===== src/rtl/cmp_sar_search_if.sv =====
// Trial/verdict channel between the SAR search controller and a magnitude comparator.
// The master side issues trial words; the slave side answers with eq/lt/gt.
interface cmp_sar_search_if #(
   parameter int WIDTH = 8
);
   logic [WIDTH-1:0] trial;
   logic             trial_valid;
   logic             cmp_valid;
   logic             cmp_eq;
   logic             cmp_lt;
   logic             cmp_gt;

   modport master (
      output trial, trial_valid,
      input  cmp_valid, cmp_eq, cmp_lt, cmp_gt
   );

   modport slave (
      input  trial, trial_valid,
      output cmp_valid, cmp_eq, cmp_lt, cmp_gt
   );
endinterface


===== src/rtl/cmp_sar_search.sv =====
// Successive-approximation (binary search) controller driving an external
// eq/lt/gt comparator. Narrows [lo,hi] until eq is seen or the range empties.
// Optional feature macro: CMP_SAR_TIMEOUT_EN -- abort with error when the
// comparator stays silent for TIMEOUT cycles while a trial is outstanding.
module cmp_sar_search #(
   parameter int WIDTH   = 8,
   parameter int TIMEOUT = 16,
   localparam int SW     = $clog2(WIDTH + 2)
) (
   input  logic                 i_clk,
   input  logic                 i_rst_n,
   input  logic                 i_start,
   cmp_sar_search_if.master     bus,
   output logic                 o_busy,
   output logic                 o_done,
   output logic                 o_found,
   output logic                 o_error,
   output logic [WIDTH-1:0]     o_result,
   output logic [SW-1:0]        o_steps
);
   typedef enum logic [1:0] {S_IDLE, S_REQ, S_DONE} state_t;

   state_t           r_state;
   logic [WIDTH:0]   r_lo;
   logic [WIDTH:0]   r_hi;
   logic             r_tv;
   logic             r_done;
   logic             r_found;
   logic             r_error;
   logic [WIDTH-1:0] r_result;
   logic [SW-1:0]    r_steps;

   logic [WIDTH:0]   w_span;
   logic [WIDTH-1:0] w_trial;
   logic [WIDTH:0]   w_lo_inc;
   logic [WIDTH:0]   w_hi_dec;
   logic             w_onehot;
   logic             w_exh_lt;
   logic             w_exh_gt;

   // lo is never negative and hi never exceeds 2^WIDTH-1, so widening by one
   // more bit keeps lo=2^WIDTH from looking negative while hi=-1 still does.
   function automatic logic f_exh(input logic [WIDTH:0] lo, input logic [WIDTH:0] hi);
      return $signed({1'b0, lo}) > $signed({hi[WIDTH], hi});
   endfunction

   // Midpoint trial and the candidate bound updates for the current verdict.
   always_comb begin
      w_span   = r_hi - r_lo;
      w_trial  = WIDTH'(r_lo + (w_span >> 1));
      w_lo_inc = {1'b0, w_trial} + (WIDTH+1)'(1);
      w_hi_dec = {1'b0, w_trial} - (WIDTH+1)'(1);
      w_onehot = ({1'b0, bus.cmp_eq} + {1'b0, bus.cmp_lt} + {1'b0, bus.cmp_gt}) == 2'd1;
      w_exh_lt = f_exh(w_lo_inc, r_hi);
      w_exh_gt = f_exh(r_lo, w_hi_dec);
   end

`ifdef CMP_SAR_TIMEOUT_EN
   localparam int TW = $clog2(TIMEOUT + 1);
   logic [TW-1:0] r_tmo;
`endif

   // Search FSM: all outputs registered; done is high only in the DONE state.
   always_ff @(posedge i_clk or negedge i_rst_n) begin
      if (!i_rst_n) begin
         r_state  <= S_IDLE;
         r_lo     <= '0;
         r_hi     <= {1'b0, {WIDTH{1'b1}}};
         r_tv     <= 1'b0;
         r_done   <= 1'b0;
         r_found  <= 1'b0;
         r_error  <= 1'b0;
         r_result <= '0;
         r_steps  <= '0;
`ifdef CMP_SAR_TIMEOUT_EN
         r_tmo    <= '0;
`endif
      end else begin
         r_done <= 1'b0;
         case (r_state)
            S_IDLE: begin
               if (i_start) begin
                  r_state <= S_REQ;
                  r_lo    <= '0;
                  r_hi    <= {1'b0, {WIDTH{1'b1}}};
                  r_found <= 1'b0;
                  r_error <= 1'b0;
                  r_steps <= '0;
                  r_tv    <= 1'b1;
`ifdef CMP_SAR_TIMEOUT_EN
                  r_tmo   <= '0;
`endif
               end
            end
            S_REQ: begin
               if (bus.cmp_valid) begin
                  r_steps  <= r_steps + SW'(1);
                  r_result <= w_trial;
`ifdef CMP_SAR_TIMEOUT_EN
                  r_tmo    <= '0;
`endif
                  if (!w_onehot || bus.cmp_eq || (bus.cmp_lt && w_exh_lt) ||
                      (bus.cmp_gt && w_exh_gt)) begin
                     r_state <= S_DONE;
                     r_tv    <= 1'b0;
                     r_done  <= 1'b1;
                  end
                  // A malformed verdict leaves the bounds untouched.
                  if (!w_onehot)        r_error <= 1'b1;
                  else if (bus.cmp_eq)  r_found <= 1'b1;
                  else if (bus.cmp_lt)  r_lo    <= w_lo_inc;
                  else                  r_hi    <= w_hi_dec;
               end
`ifdef CMP_SAR_TIMEOUT_EN
               else if (r_tmo == TW'(TIMEOUT - 1)) begin
                  r_state <= S_DONE;
                  r_tv    <= 1'b0;
                  r_done  <= 1'b1;
                  r_error <= 1'b1;
               end else begin
                  r_tmo <= r_tmo + TW'(1);
               end
`endif
            end
            S_DONE:  r_state <= S_IDLE;
            default: r_state <= S_IDLE;
         endcase
      end
   end

   assign bus.trial       = w_trial;
   assign bus.trial_valid = r_tv;
   assign o_busy          = r_tv;
   assign o_done          = r_done;
   assign o_found         = r_found;
   assign o_error         = r_error;
   assign o_result        = r_result;
   assign o_steps         = r_steps;
endmodule


===== src/flat_wrapper.sv =====
// flat-port wrapper written by rule: the top's interface ports become plain ports
module cmp_sar_search_flat 
#(
   parameter int WIDTH   = 8,
   parameter int TIMEOUT = 16,
   localparam int SW     = $clog2(WIDTH + 2)
)
  (i_clk, i_rst_n, i_start, o_busy, o_done, o_found, o_error, o_result, o_steps, bus_trial, bus_trial_valid, bus_cmp_valid, bus_cmp_eq, bus_cmp_lt, bus_cmp_gt);
  cmp_sar_search_if #(.WIDTH(WIDTH)) bus_i ();
  input  logic i_clk;
  input  logic i_rst_n;
  input  logic i_start;
  output logic o_busy;
  output logic o_done;
  output logic o_found;
  output logic o_error;
  output logic [WIDTH-1:0] o_result;
  output logic [SW-1:0] o_steps;
  output wire logic [$bits(bus_i.trial)-1:0] bus_trial;
  output wire logic [$bits(bus_i.trial_valid)-1:0] bus_trial_valid;
  input wire logic [$bits(bus_i.cmp_valid)-1:0] bus_cmp_valid;
  input wire logic [$bits(bus_i.cmp_eq)-1:0] bus_cmp_eq;
  input wire logic [$bits(bus_i.cmp_lt)-1:0] bus_cmp_lt;
  input wire logic [$bits(bus_i.cmp_gt)-1:0] bus_cmp_gt;
  assign bus_trial = bus_i.trial;
  assign bus_trial_valid = bus_i.trial_valid;
  assign bus_i.cmp_valid = bus_cmp_valid;
  assign bus_i.cmp_eq = bus_cmp_eq;
  assign bus_i.cmp_lt = bus_cmp_lt;
  assign bus_i.cmp_gt = bus_cmp_gt;
  cmp_sar_search #(.WIDTH(WIDTH), .TIMEOUT(TIMEOUT)) u_core (.i_clk(i_clk), .i_rst_n(i_rst_n), .i_start(i_start), .bus(bus_i), .o_busy(o_busy), .o_done(o_done), .o_found(o_found), .o_error(o_error), .o_result(o_result), .o_steps(o_steps));
endmodule

===== config.mk =====
export PLATFORM = ihp-sg13g2
export DESIGN_NAME = cmp_sar_search_flat
export DESIGN_NICKNAME = d
export VERILOG_FILES = /design/src/rtl/cmp_sar_search_if.sv /design/src/rtl/cmp_sar_search.sv /design/src/flat_wrapper.sv
export SDC_FILE = /design/constraint.sdc
export NUM_CORES = 1
export LEC_CHECK = 0
export BUFFER_PORTS_ARGS = -buffer_cell sg13g2_buf_2
export CORE_ASPECT_RATIO = 0.6
export CORE_UTILIZATION = 40
export DETAILED_ROUTE_END_ITERATION = 10
export PLACE_DENSITY = 0.56
export SLEW_MARGIN = 15
export SYNTH_ARGS = -nofsm -noshare
export SYNTH_HDL_FRONTEND = slang
export SYNTH_SLANG_ARGS = --single-unit

===== constraint.sdc =====
create_clock -name i_clk -period 6.4 [get_ports i_clk]
set_input_delay 0.64 -clock i_clk [delete_from_list [all_inputs] [get_ports i_clk]]
set_output_delay 0.64 -clock i_clk [all_outputs]
set_load 0.1 [all_outputs]

Word level (Yosys, flattened, before mapping)
Cells that the tools add are included.
W data, S select, Z words.
Storage, ports and cells
  flip-flop bits (word level): 36
  input port bits: 7
  output and inout port bits: 25
  logic and storage cells: 79
Operators by class
  add/subtract/negate cells: 7
  $lt $le $gt $ge: 2
  eq/ne operators: 11
  multiplexer cells: 34
  reduce and logical (&&, ||, !) cells: 16
Operator list (count)
  $mux W9: 10
  $pmux W9 S2: 2
  $gt A10 B9 Y1: 2
  $ne A2 B2 Y1 const B: 7
  $mux W1: 12
  $reduce_and A6 Y1: 2
  $add A8 B1 Y9 const B: 1
  $sub A8 B1 Y9 const B: 1
  $sub A9 B9 Y9: 1
  $add A8 B8 Y8: 1
  $mux W4: 2
  $pmux W4 S2: 1
  $reduce_and A4 Y1: 2
  $mux W2: 3
  $pmux W1 S2: 3
  $reduce_and A3 Y1: 2
  $reduce_and A5 Y1: 1
  $add A4 B1 Y4 const B: 1
  $eq A2 B1 Y1 const B: 2
  $ne A2 B1 Y1 const B: 2
  $pmux W2 S2: 1
  $logic_or A1 B1 Y1: 3
  $add A1 B1 Y2: 1
  $add A2 B1 Y2: 1
  other kinds (5): 6

Logic depth before layout (Yosys ltp)
Gate-level depths: netlist of run 1.
  depth in word-level cells: 10
  mapped depth: 21
  gate-level depth less buffers: 16

Least setup slack after synthesis of run 1
Ideal clock, no wire load.
  path kind: flip-flop to flip-flop
  from: register u_core.r_hi[2]
  to: register u_core.r_done, in the netlist u_core.o_done
  setup time: 0.117 ns
  data arrival time: 3.077 ns
  required time: 6.283 ns
  setup slack: 3.206 ns
  cell stages (with the launch flop): 21
  path buffers: 5
  clock period less this slack: 3.194 ns
  cell sequence: dfrbpq_1 buf_8 xor2_1 buf_2 nand4_1 and3_1 buf_4 a221oi_1 or3_1 buf_4 a221oi_1 or4_1 buf_1 and2_1 xnor2_1 nor4_1 a221oi_1 nand3_1 a21o_1 o21ai_1 and2_1
On the way
  longest elaborated chain between the ends: 10
  elaborated cells between the ends (all ways): 13
  those cells by class: 4 x add/sub; 2 x order compare; 3 x mux; 4 x reduce/logical
RTL lines
  from (decl): line cmp_sar_search.sv:25  | logic [WIDTH:0] r_hi;
  from (signal assigned): line cmp_sar_search.sv:68  | r_hi <= {1'b0, {WIDTH{1'b1}}};
  from (signal assigned): line cmp_sar_search.sv:85  | r_hi <= {1'b0, {WIDTH{1'b1}}};
  from (signal assigned): line cmp_sar_search.sv:112  | else r_hi <= w_hi_dec;
  $sub A9 B9 Y9 (*): line cmp_sar_search.sv:49  | w_span = r_hi - r_lo;
  $add A8 B8 Y8 (*): line cmp_sar_search.sv:50  | w_trial = WIDTH'(r_lo + (w_span >> 1));
  named net bus_trial[6]: line flat_wrapper.sv:19  | output wire logic [$bits(bus_i.trial)-1:0] bus_trial;
  $add A8 B1 Y9: line cmp_sar_search.sv:51  | w_lo_inc = {1'b0, w_trial} + (WIDTH+1)'(1);
  $gt A10 B9 Y1: line cmp_sar_search.sv:44  | return $signed({1'b0, lo}) > $signed({hi[WIDTH], hi});
  $logic_and A1 B1 Y1: line cmp_sar_search.sv:102  | if (!w_onehot || bus.cmp_eq || (bus.cmp_lt && w_exh_lt) ||
  $logic_or A1 B1 Y1: line cmp_sar_search.sv:102
  $logic_or A1 B1 Y1 (*): line cmp_sar_search.sv:102
  $mux W1 (*): line cmp_sar_search.sv:102
  $mux W1 (*): line cmp_sar_search.sv:96  | if (bus.cmp_valid) begin
  $mux W1 (*): line cmp_sar_search.sv:80  | case (r_state)
  to (signal assigned): line cmp_sar_search.sv:70  | r_done <= 1'b0;
  to (signal assigned): line cmp_sar_search.sv:79  | r_done <= 1'b0;
  to (signal assigned): line cmp_sar_search.sv:106  | r_done <= 1'b1;
  to (decl): line cmp_sar_search.sv:27  | logic r_done;
The timed path passes the listed nets; every way through them passes the cells marked *.
A chain may end at the register's enable or synchronous reset.

Worst setup path after layout of run 1
  from: register u_core.r_lo[1]
  to: output port bus_trial[7]
On the way
  longest elaborated chain between the ends: 2
RTL lines
  from (decl): line cmp_sar_search.sv:24  | logic [WIDTH:0] r_lo;
  from (signal assigned): line cmp_sar_search.sv:111  | else if (bus.cmp_lt) r_lo <= w_lo_inc;
  $sub A9 B9 Y9: line cmp_sar_search.sv:49
  $add A8 B8 Y8 (*): line cmp_sar_search.sv:50
  to (decl): line flat_wrapper.sv:19
Mark *: on every way between the ends. The rest lies on a longest branch, timed or not.

==> results of run 1 <==
==> per-layer routing <==
| layer | wire length [µm] | part of all wire, % |
|---|---|---|
| Metal2 | 6940 | 40 |
| Metal4 | 483 | 2.8 |
| Metal5 | 60 | 0.35 |
| Metal3 | 9660 | 56 |
==> area by class of cell <==
cell class / instances / area (µm²) / share of cell area (%)
Clock buffer: 9 / 212 / 2.81
Clock inverter: 4 / 21.8 / 0.288
Inverter: 40 / 220 / 2.91
Multi-Input combinational cell: 459 / 4770 / 63.1
Sequential cell: 36 / 1760 / 23.3
Timing Repair Buffer: 71 / 572 / 7.56
==> sequential cells by signal, summed over array words and instances, names as in the netlist, 2 cells and up <==
signal           count
u_core.r_hi          9
u_core.r_lo          9
u_core.o_result      8
u_core.o_steps       4
u_core.r_state       2
==> final timing paths <==
kind	start	end	cells after the start
setup reg to reg	u_core.r_lo[1]	u_core.o_done	17
max in group asynchronous	i_rst_n	u_core.r_lo[5]	4
setup / recovery	u_core.r_lo[1]	bus_trial[7]	14
hold / removal	u_core.o_result[2]	u_core.o_result[2]	2
min in group asynchronous	i_rst_n	u_core.o_steps[3]	1
hold reg to reg	u_core.o_result[2]	u_core.o_result[2]	2
==> synthesized netlist by cell type <==
cell type	count	area [µm²]
buf_8	2	47.2
inv_2	1	7.26
a22oi_1	29	315
and4_1	4	58.1
or4_1	5	72.6
nor2_1	53	385
a21o_1	16	203
a21oi_1	37	336
xor2_1	8	116
dfrbpq_1	36	1760
nand2_2	1	10.9
nand2_1	45	327
a21o_2	1	14.5
or2_1	5	45.4
mux2_1	14	254
nand3b_1	5	63.5
buf_4	5	72.6
inv_1	39	212
xnor2_1	31	450
a21oi_2	1	14.5
or3_1	6	76.2
nor2b_1	11	99.8
nor3_1	29	263
and2_1	24	218
nand3_1	23	209
nor4_2	3	65.3
nand2b_1	12	109
o21ai_1	48	435
nor4_1	7	76.2
buf_2	11	99.8
and3_1	5	63.5
a221oi_1	26	377
nand4_1	10	109
buf_1	34	247
==> placed cells by master (no fill, tap or decap), types with 5 or more instances in the layout <==
| cell type | instances |
|---|---|
| a221oi_1 | 26 |
| or2_1 | 5 |
| or4_1 | 5 |
| nor2b_1 | 11 |
| a21oi_1 | 37 |
| nand3_1 | 23 |
| or3_1 | 6 |
| buf_1 | 40 |
| and2_1 | 24 |
| inv_1 | 43 |
| nor2_1 | 53 |
| nand2_1 | 45 |
| xor2_1 | 8 |
| dfrbpq_1 | 36 |
| nor4_1 | 7 |
| nor3_1 | 29 |
| mux2_1 | 14 |
| buf_2 | 31 |
| and3_1 | 5 |
| nand4_1 | 10 |
| buf_8 | 9 |
| nand3b_1 | 5 |
| nand2b_1 | 12 |
| o21ai_1 | 48 |
| a22oi_1 | 29 |
| a21o_1 | 16 |
| xnor2_1 | 31 |
==> logic make-up after synthesis <==
| kind of cell | after synthesis | synth area share [%] |
|---|---|---|
| AND/OR/NAND/NOR | 248 | 31.2 |
| AO/OA/AOI/OAI | 158 | 23.5 |
| buffers and inverters | 92 | 9.51 |
| XOR/XNOR | 39 | 7.85 |
| flip-flops | 36 | 24.4 |
| multiplexers | 14 | 3.52 |
==> power by group through the flow <==
stage	Sequential, mW	Combinational, mW	Clock [mW]
3_5_place_dp	0.405	0.443	0
2_1_floorplan	0.524	0.232	0
5_1_grt	0.408	0.475	0.182
3_3_place_gp	0.405	0.442	0
4_1_cts	0.403	0.445	0.172
6_report	0.402	0.444	0.169
==> per-stage QoR <==
step | instances | hold WS [ns]
global route | 619 | 0.313
finish | 619 | 0.283
CTS | 619 | 0.283
global placement | 606 | 0.273
floorplan | 587 | 0.279
detailed placement | 606 | 0.275
==> tightest hold or removal path: stages (launching register included) <==
cell	delay, ns
dfrbpq_1	0.17
nand2_1	0.04
o21ai_1	0.04
==> summary.md, run 1 <==
| Metric | Value |
|---|---|
| Outcome | `complete, no violations` |
| Setup Fix Bufs, Post-CTS | `0` |
| Final WL | `17100 µm` |
| I/O Pins | `32` |
| Minimum clock period | `roughly 3.7 ns` |
| Latest clock arrival within the worst-skew pair | `approximately 0.17 ns` |
| Clock Pin Slew Worst Setup and Hold Paths | `roughly 0.030 ns` |
| Area delta synth->final | `4.70%` |
| Total power | `1.02 mW` |
| Flops & latches, synth | `36` |
| Die width | `between 200 and 250 µm` |
| Reg-to-reg slack, setup | `2.79 ns` |
| Remaining DRCs | `0` |
| Worst Setup Slack, final | `between 2 and 3 ns` |
| Core Area | `about 18000 µm²` |
| HPWL Detailed | `about 14000 µm` |
| Die H | `139 µm` |
| Hold Path Class | `reg -> reg` |
| Initial DRC count | `between 300 and 400` |
| Worst EP arrival | `around 3 ns` |
| CP endpoint kind | `output port` |
| Final period utilization | `between 50% and 60%` |
| DR vias/cell | `about 6.9` |
| Max frequency | `270 MHz` |
| Final core utilization | `42.8%` |
| Overflow after GRT | `0` |
| Max-fanout violation count | `0` |
| Top delay family on crit path | `compound AO/OA/AOI/OAI gates` |
| Total internal power | `roughly 0.60 mW` |
| Post-synth cell types | `34` |
| Clk buf depth | `2` |
| RSZ-0062 raised after global routing | `no` |
| Layout cell share with drive strength beyond 1 | `7.59%` |
| Maximum vdd drop | `roughly 1.8 mV` |
| Clock Power Share | `between 15 and 20%` |
| CP max-delay cell | `o21ai_1` |
| Global-route wire length before repair | `27500 µm` |
| Vias in the first global route | `roughly 4400` |
| Comb pwr share | `43.7%` |
| Tapcell count | `0` |
| Metal4 Track Usage GR | `0%` |
| CP startpoint kind | `flop` |
| Clock Skew | `~0.0038 ns` |
| Worst slew pin tran | `around 0.6 ns` |
| Mapped cell area | `roughly 7200 µm²` |
| ANT nets after route | `0` |
| IO Port Bufs | `31` |
| Critical path cell sequence | `buf_1 -> buf_1 -> a22oi_1 -> o21ai_1 -> a21oi_1 -> nor3_1 -> or3_1 -> a221oi_1 -> or4_1 -> and2_1 -> a221oi_1 -> nand2_2 -> inv_1 -> buf_2` |
| Die ar. | `roughly 29000 µm²` |
| Switch share | `41.3%` |
| Static Leak | `between 600 and 700 nW` |
| CTS resizes | `0` |
| Drt pass-1 iters | `5` |
| Syn. warnings | `1` |
| CTS tree | `done` |
| GPL Wtd Cong | `approximately 0.5` |
| PD cells | `~130 nW/µm²` |
| Flop pwr share | `between 30% and 40%` |
| Fin. Hold Viols | `0` |
| Synthesized Nets | `about 590` |
| Rel. slew slack | `between 70% and 80%` |
| Psw | `between 0.4 and 0.5 mW` |
| CP peak stage delay | `0.34 ns` |
| H-tree depth | `3` |
| Metal2 usage | `between 10% and 20%` |
| Starting Density | `between 40 and 50%` |
| Largest net degree at the start of global routing | `9` |
| Global routing's busiest layer | `Metal3` |
| Syn Area/Cell | `roughly 12 µm²` |
| Max-cap violations | `0` |
| Dpl ws | `~2.9 ns` |
| Fill cell count | `1177` |
| Final setup fails | `0` |
| TritonCTS Buffers | `9` |
| Worst-path fanout max | `7` |
| Gr usage total | `8.06%` |
| Fin. max-slew vios | `0` |
| Via count | `between 4000 and 5000` |
| Routed len/inst | `27.7 µm` |
| # rows | `27` |
| Final instance area | `7560 µm²` |
| Root Driver | `buf_8` |
| Initial antenna violation count | `0` |
| Final setup TNS | `0 ns` |
| GR Metal3 Demand/Resource | `between 15 and 20%` |
| Cell count after synthesis | `~590` |
| WS Path Type | `reg -> out` |
| CTS hold repair buffers | `0` |
| Register area share after synthesis | `between 20 and 25%` |
| Net count, final | `624` |
| Worst path bufs/invs | `4` |
| # clock sinks | `36` |
| Antenna fix cells | `0` |
| Placed Area | `~7300 µm²` |
| WP data required | `about 5.8 ns` |
(Power assumes the default switching activity.)
==> run 2: changes to the inputs <==
Clock period 6.4 ns to 3.73 ns, I/O delays scaled along.
==> run 2 against run 1 <==
  * Hold slack worse by 0.0021 ns
  * Total power up 73%
  * Sequential power rose by 72%
  * Count of clock-buffer cells in the layout unchanged
  * Wire length is 2.5% higher
  * Register-to-register slack lost 2.5 ns
  * Final area is 0.53% higher
  * Sequential cell count is the same
  * Utilization increased by 0.23 points
  * Combinational power up 72%
  * Via count about the same
==> summary.md, run 2 (same netlist as run 1, synthesis figures left out) <==
| Metric | Value |
|---|---|
| Outcome | `complete, no violations` |
| CTS tree | `done` |
| IO Port Bufs | `31` |
| H-tree depth | `3` |
| Most frequent cells in the layout | `nor2_1, o21ai_1, buf_1, nand2_1, inv_1` |
| Dpl cells | `between 600 and 700` |
| Gr usage total | `under 10%` |
| Worst Setup Slack, final | `between 0.3 and 0.4 ns` |
| Maximum vdd drop | `between 5 and 6 mV` |
| CP startpoint kind | `flop` |
| Placed Area | `around 7400 µm²` |
| Final setup fails | `0` |
| Worst-path fanout max | `8` |
| Clk buf depth | `2` |
| Minimum clock period | `3.40 ns` |
| Latest clock arrival within the worst-skew pair | `around 0.18 ns` |
| Final setup TNS | `0 ns` |
| Fin. Hold Viols | `0` |
| Initial antenna violation count | `0` |
| Overflow after GRT | `0` |
| DR vias/cell | `roughly 7` |
| Clock Skew | `0.00742 ns` |
| Final WL | `17600 µm` |
| # clock sinks | `36` |
| Routed len/inst | `~28 µm` |
| Setup Fix Bufs, Post-CTS | `0` |
| WP data required | `between 3 and 4 ns` |
| Worst EP arrival | `around 3.5 ns` |
| Largest net degree at the start of global routing | `9` |
| Clock Pin Slew Worst Setup and Hold Paths | `approximately 0.030 ns` |
| HPWL Detailed | `around 15000 µm` |
| TritonCTS Buffers | `9` |
| Non-Filler Instances | `624` |
| Worst slew pin tran | `around 0.47 ns` |
| Global-route wire length before repair | `around 28000 µm` |
| Final period utilization | `91.2%` |
| ANT nets after route | `0` |
| # rows | `27` |
| Core Area | `between 15000 and 20000 µm²` |
| Hold Path Class | `reg -> reg` |
| Fin. max-slew vios | `0` |
| Max-cap violations | `0` |
| Final instance area | `roughly 7600 µm²` |
| WS Path Type | `reg -> reg` |
| Static Leak | `651 nW` |
| Vias in the first global route | `between 4000 and 5000` |
| Layout cell share with drive strength beyond 1 | `7.69%` |
| PD cells | `231 nW/µm²` |
| Antenna fix cells | `0` |
| Metal4 routed WL | `421 µm` |
| Metal3 WL | `about 10000 µm` |
| I/O Pins | `32` |
| Net count, final | `629` |
| Die width | `between 200 and 250 µm` |
| Initial DRC count | `267` |
| Commonest non-fill, non-tap cell in the layout | `nor2_1` |
| Rel. slew slack | `between 80% and 90%` |
| Die ar. | `between 20000 and 30000 µm²` |
| Max-fanout violation count | `0` |
| Max frequency | `294 MHz` |
| Drt pass-1 iters | `4` |
| CP endpoint kind | `flop` |
| Root Driver | `buf_8` |
| Area delta synth->final | `5.26%` |
| Metal2 wire length | `between 7000 and 8000 µm` |
| Via count | `between 4000 and 5000` |
| Dpl ws | `around 0.37 ns` |
| Starting Density | `40.9%` |
| GPL Wtd Cong | `0.496` |
| Remaining DRCs | `0` |
| RSZ-0062 raised after global routing | `no` |
| Tapcell count | `0` |
| Die H | `between 100 and 150 µm` |
[run 2: final cells by class]
| cell class | count | area, µm² |
|---|---|---|
| inverter | 40 | 220 |
| sequential | 36 | 1760 |
| timing repair buffer | 76 | 608 |
| clock inverter | 4 | 21.8 |
| multi-input combinational | 459 | 4770 |
| clock buffer | 9 | 212 |
| fill | 1138 | 10000 |
[run 2: final timing paths]
path | cells after the start | from | endpoint | slack [ns]
max | 17 | u_core.r_hi[2] | u_core.r_state[0] | 0.33
min | 2 | u_core.o_found | u_core.o_found | 0.28
max reg2reg | 17 | u_core.r_hi[2] | u_core.r_state[0] | 0.33
min reg2reg | 2 | u_core.o_found | u_core.o_found | 0.28
max in group asynchronous | 3 | i_rst_n | u_core.r_hi[6] | 2.74
min in group asynchronous | 1 | i_rst_n | u_core.o_steps[1] | 0.38
[run 2: layer usage]
| layer | GRT usage [%] | vias to the layer above | part of all wire, % |
|---|---|---|---|
| Metal1 | - | 2163 | - |
| Metal2 | 15.8 | 1972 | 40 |
| Metal3 | 17.0 | 141 | 57 |
| Metal4 | 0.0152 | 12 | 2.4 |
| Metal5 | 0 | - | 0.45 |
[run 2: worst max-delay path: stages, from the launching register on]
cell	delay, ns
dfrbpq_1	0.22
buf_1	0.22
buf_1	0.21
xnor2_1	0.12
a21oi_1	0.20
and3_1	0.22
nor3_1	0.06
or3_1	0.20
a22oi_1	0.15
mux2_1	0.20
nor4_2	0.37
and4_1	0.27
a221oi_1	0.08
a21o_2	0.19
a221oi_1	0.17
a21o_1	0.15
o21ai_1	0.12
a21oi_1	0.10
[run 2: per-stage QoR]
step / power (mW) / hold slack [ns] / utilization (%)
after floorplan: 1.30 / 0.279 / -
after global placement: 1.45 / 0.273 / 41.7
after detailed placement: 1.46 / 0.276 / 41.7
after CTS: 1.76 / 0.285 / 43.0
after global routing: 1.84 / 0.302 / 43.1
final: 1.75 / 0.281 / 43.1
[run 2: timing repair]
| action | in CTS | in global routing |
|---|---|---|
| setup endpoints to repair | 0 | 4 |
| gates resized for setup | 0 | 1 |
| endpoints found under the hold margin | 0 | 0 |
| hold buffers | 0 | 0 |
[run 2: where the power goes]
part	switching (mW)	total [mW]	internal [mW]
registers	0.0499	0.692	0.642
clock network	0.118	0.299	0.180
logic	0.560	0.763	0.202
total	0.729	1.75	1.02
==> run 3: changes to the inputs <==
==> constraint.sdc (replaced) <==
create_clock -name i_clk -period 3.73 [get_ports i_clk]
set_input_delay 0 -clock i_clk [delete_from_list [all_inputs] [get_ports i_clk]]
set_output_delay 0 -clock i_clk [all_outputs]
set_load 0.1 [all_outputs]
==> run 3 against run 2 <==
  * Utilization rose by 0.20 points
  * First-iteration DRC count rose by 13%
  * Sequential share of layout area fell by 0.10 points
==> summary.md, run 3 (same netlist as run 1, synthesis figures left out) <==
| Metric | Value |
|---|---|
| Outcome | `complete, no violations` |
| CP endpoint kind | `flop` |
| Antenna fix cells | `0` |
| Metal4 routed WL | `362 µm` |
| Critical path cell sequence | `buf_1 -> buf_1 -> nor2_1 -> o21ai_1 -> nand3_1 -> a221oi_1 -> or3_1 -> nand2_2 -> a221oi_1 -> o21ai_1 -> a21o_1 -> a221oi_1 -> a21o_2 -> a221oi_1 -> a21o_1 -> o21ai_1 -> and2_1` |
| PD cells | `around 230 nW/µm²` |
| Die width | `around 210 µm` |
| RSZ-0062 raised after global routing | `no` |
| Final period utilization | `approximately nine tenths` |
| Die H | `between 100 and 150 µm` |
| Worst EP arrival | `between 3 and 4 ns` |
| Starting Density | `40.9%` |
| Clock Pin Slew Worst Setup and Hold Paths | `0.03 ns` |
| Max-fanout violation count | `0` |
| Remaining DRCs | `0` |
| Worst Hold Slack | `just over 0.05 ns` |
| Maximum vdd drop | `around 3.5 mV` |
| GPL Wtd Cong | `approximately 0.50` |
| ANT nets after route | `0` |
| IO Port Bufs | `31` |
| Via count | `between 4000 and 5000` |
| H-tree depth | `3` |
| TritonCTS Buffers | `9` |
| WP data required | `around 3.8 ns` |
| HP Start | `bus_cmp_eq` |
| R2R Path End | `u_core.o_done` |
| Dpl cells | `around 610` |
| CP peak stage delay | `roughly 0.29 ns` |
| Metal3 WL | `~10000 µm` |
| Non-Filler Instances | `around 630` |
| Most frequent cells in the layout | `nor2_1, o21ai_1, buf_1, nand2_1, inv_1` |
| Global-route wire length before repair | `27300 µm` |
| Worst-case reg-to-reg path depth | `17` |
| Die ar. | `between 20000 and 30000 µm²` |
| Reg-to-reg slack, setup | `roughly 0.37 ns` |
| Initial DRC count | `303` |
| Area delta synth->final | `5.73%` |
| CTS tree | `done` |
| Max frequency | `297 MHz` |
| Metal2 wire length | `6940 µm` |
| Rel. slew slack | `83.5%` |
| Layout cell share with drive strength beyond 1 | `7.97%` |
| I/O Pins | `32` |
| Vias in the first global route | `between 4000 and 5000` |
| DR vias/cell | `just under 7` |
| HPWL Detailed | `approximately 14000 µm` |
| Tapcell count | `0` |
| Initial antenna violation count | `0` |
| WS Path Type | `reg -> reg` |
| Final WL | `roughly 17000 µm` |
| # clock sinks | `36` |
| Worst slew pin tran | `slightly above 0.4 ns` |
| Drt pass-1 iters | `5` |
| Fin. Hold Viols | `0` |
| Top cell by count, worst path | `a221oi_1` |
| Root Driver | `buf_8` |
| CP max-delay cell | `a221oi_1` |
| Worst Hold Depth | `3` |
| Gr usage total | `~8.1%` |
| Largest net degree at the start of global routing | `9` |
| # rows | `27` |
| Net count, final | `approximately 630` |
| Min-Delay Endpoint | `u_core.o_found` |
| Overflow after GRT | `0` |
| Commonest non-fill, non-tap cell in the layout | `nor2_1` |
| Fill cell count | `approximately 1100` |
| Fin. max-slew vios | `0` |
| Core Area | `between 15000 and 20000 µm²` |
| Final setup fails | `0` |
| Clk buf depth | `2` |
| Max-cap violations | `0` |
| Latest clock arrival within the worst-skew pair | `between 0.15 and 0.2 ns` |
| R2r startpoint | `u_core.r_hi[2]` |
| Static Leak | `roughly 650 nW` |
| Minimum clock period | `around 3.4 ns` |
| CP startpoint kind | `flop` |
| Worst-path fanout max | `8` |
| Final setup TNS | `0 ns` |
| Hold Path Class | `in -> reg` |
| Clock Skew | `0.00511 ns` |
| Routed len/inst | `27.7 µm` |
[run 3: worst max-delay path by stage]
stage	slack, ns	start	to	cells after the start
finish	0.37	u_core.r_hi[2]	u_core.o_done	17
global route	0.08	u_core.r_hi[2]	u_core.r_state[1]	17
CTS	0.38	u_core.r_hi[2]	u_core.o_done	17
detailed placement	0.42	u_core.r_hi[2]	u_core.o_done	17
global placement	0.40	u_core.r_hi[2]	u_core.o_done	17
floorplan	0.54	u_core.r_hi[2]	u_core.o_done	20
[run 3: per-stage QoR]
stage	utilization, %	instance area [µm²]	power (mW)	setup WS (ns)
2_1_floorplan	-	7220	1.30	0.536
3_3_place_gp	41.8	7370	1.46	0.399
3_5_place_dp	41.8	7370	1.46	0.420
4_1_cts	43.2	7620	1.76	0.378
5_1_grt	43.3	7630	1.84	0.0786
6_report	43.3	7630	1.76	0.368
[run 3: routing by layer]
metal	share of wire (%)	GRT usage, %	up-vias
Metal4	2.1	0	10
Metal2	40	15.1	2006
Metal1	-	-	2177
Metal5	0.29	0	-
Metal3	58	17.1	87
[run 3: worst max-delay path, delay by kind of cell (launching register included)]
kind                   cells  cell delay [ns]
buffers and inverters      2             0.39
AOI/OAI and AO/OA         10             1.85
and+or+nand+nor            5             0.79
DFF                        1             0.23
[run 3: repair_timing]
item                                   CTS  global route
gates resized for setup                  0             1
hold buffers                             1             0
setup endpoints to repair                0             4
endpoints found under the hold margin    2             0
setup buffers                            0             1
[run 3: layout make-up]
cell class                 count  area (µm²)  area share (%)
inverter                      40         220            2.88
multi-input combinational    459        4770            62.5
clock buffer                   9         212            2.78
clock inverter                 4        21.8           0.285
sequential                    36        1760            23.1
timing repair buffer          79         642            8.42
[run 3: report_power, final]
| part | internal, mW | switching [mW] |
|---|---|---|
| Combinational | 0.205 | 0.561 |
| Clock | 0.180 | 0.117 |
| Sequential | 0.642 | 0.0523 |
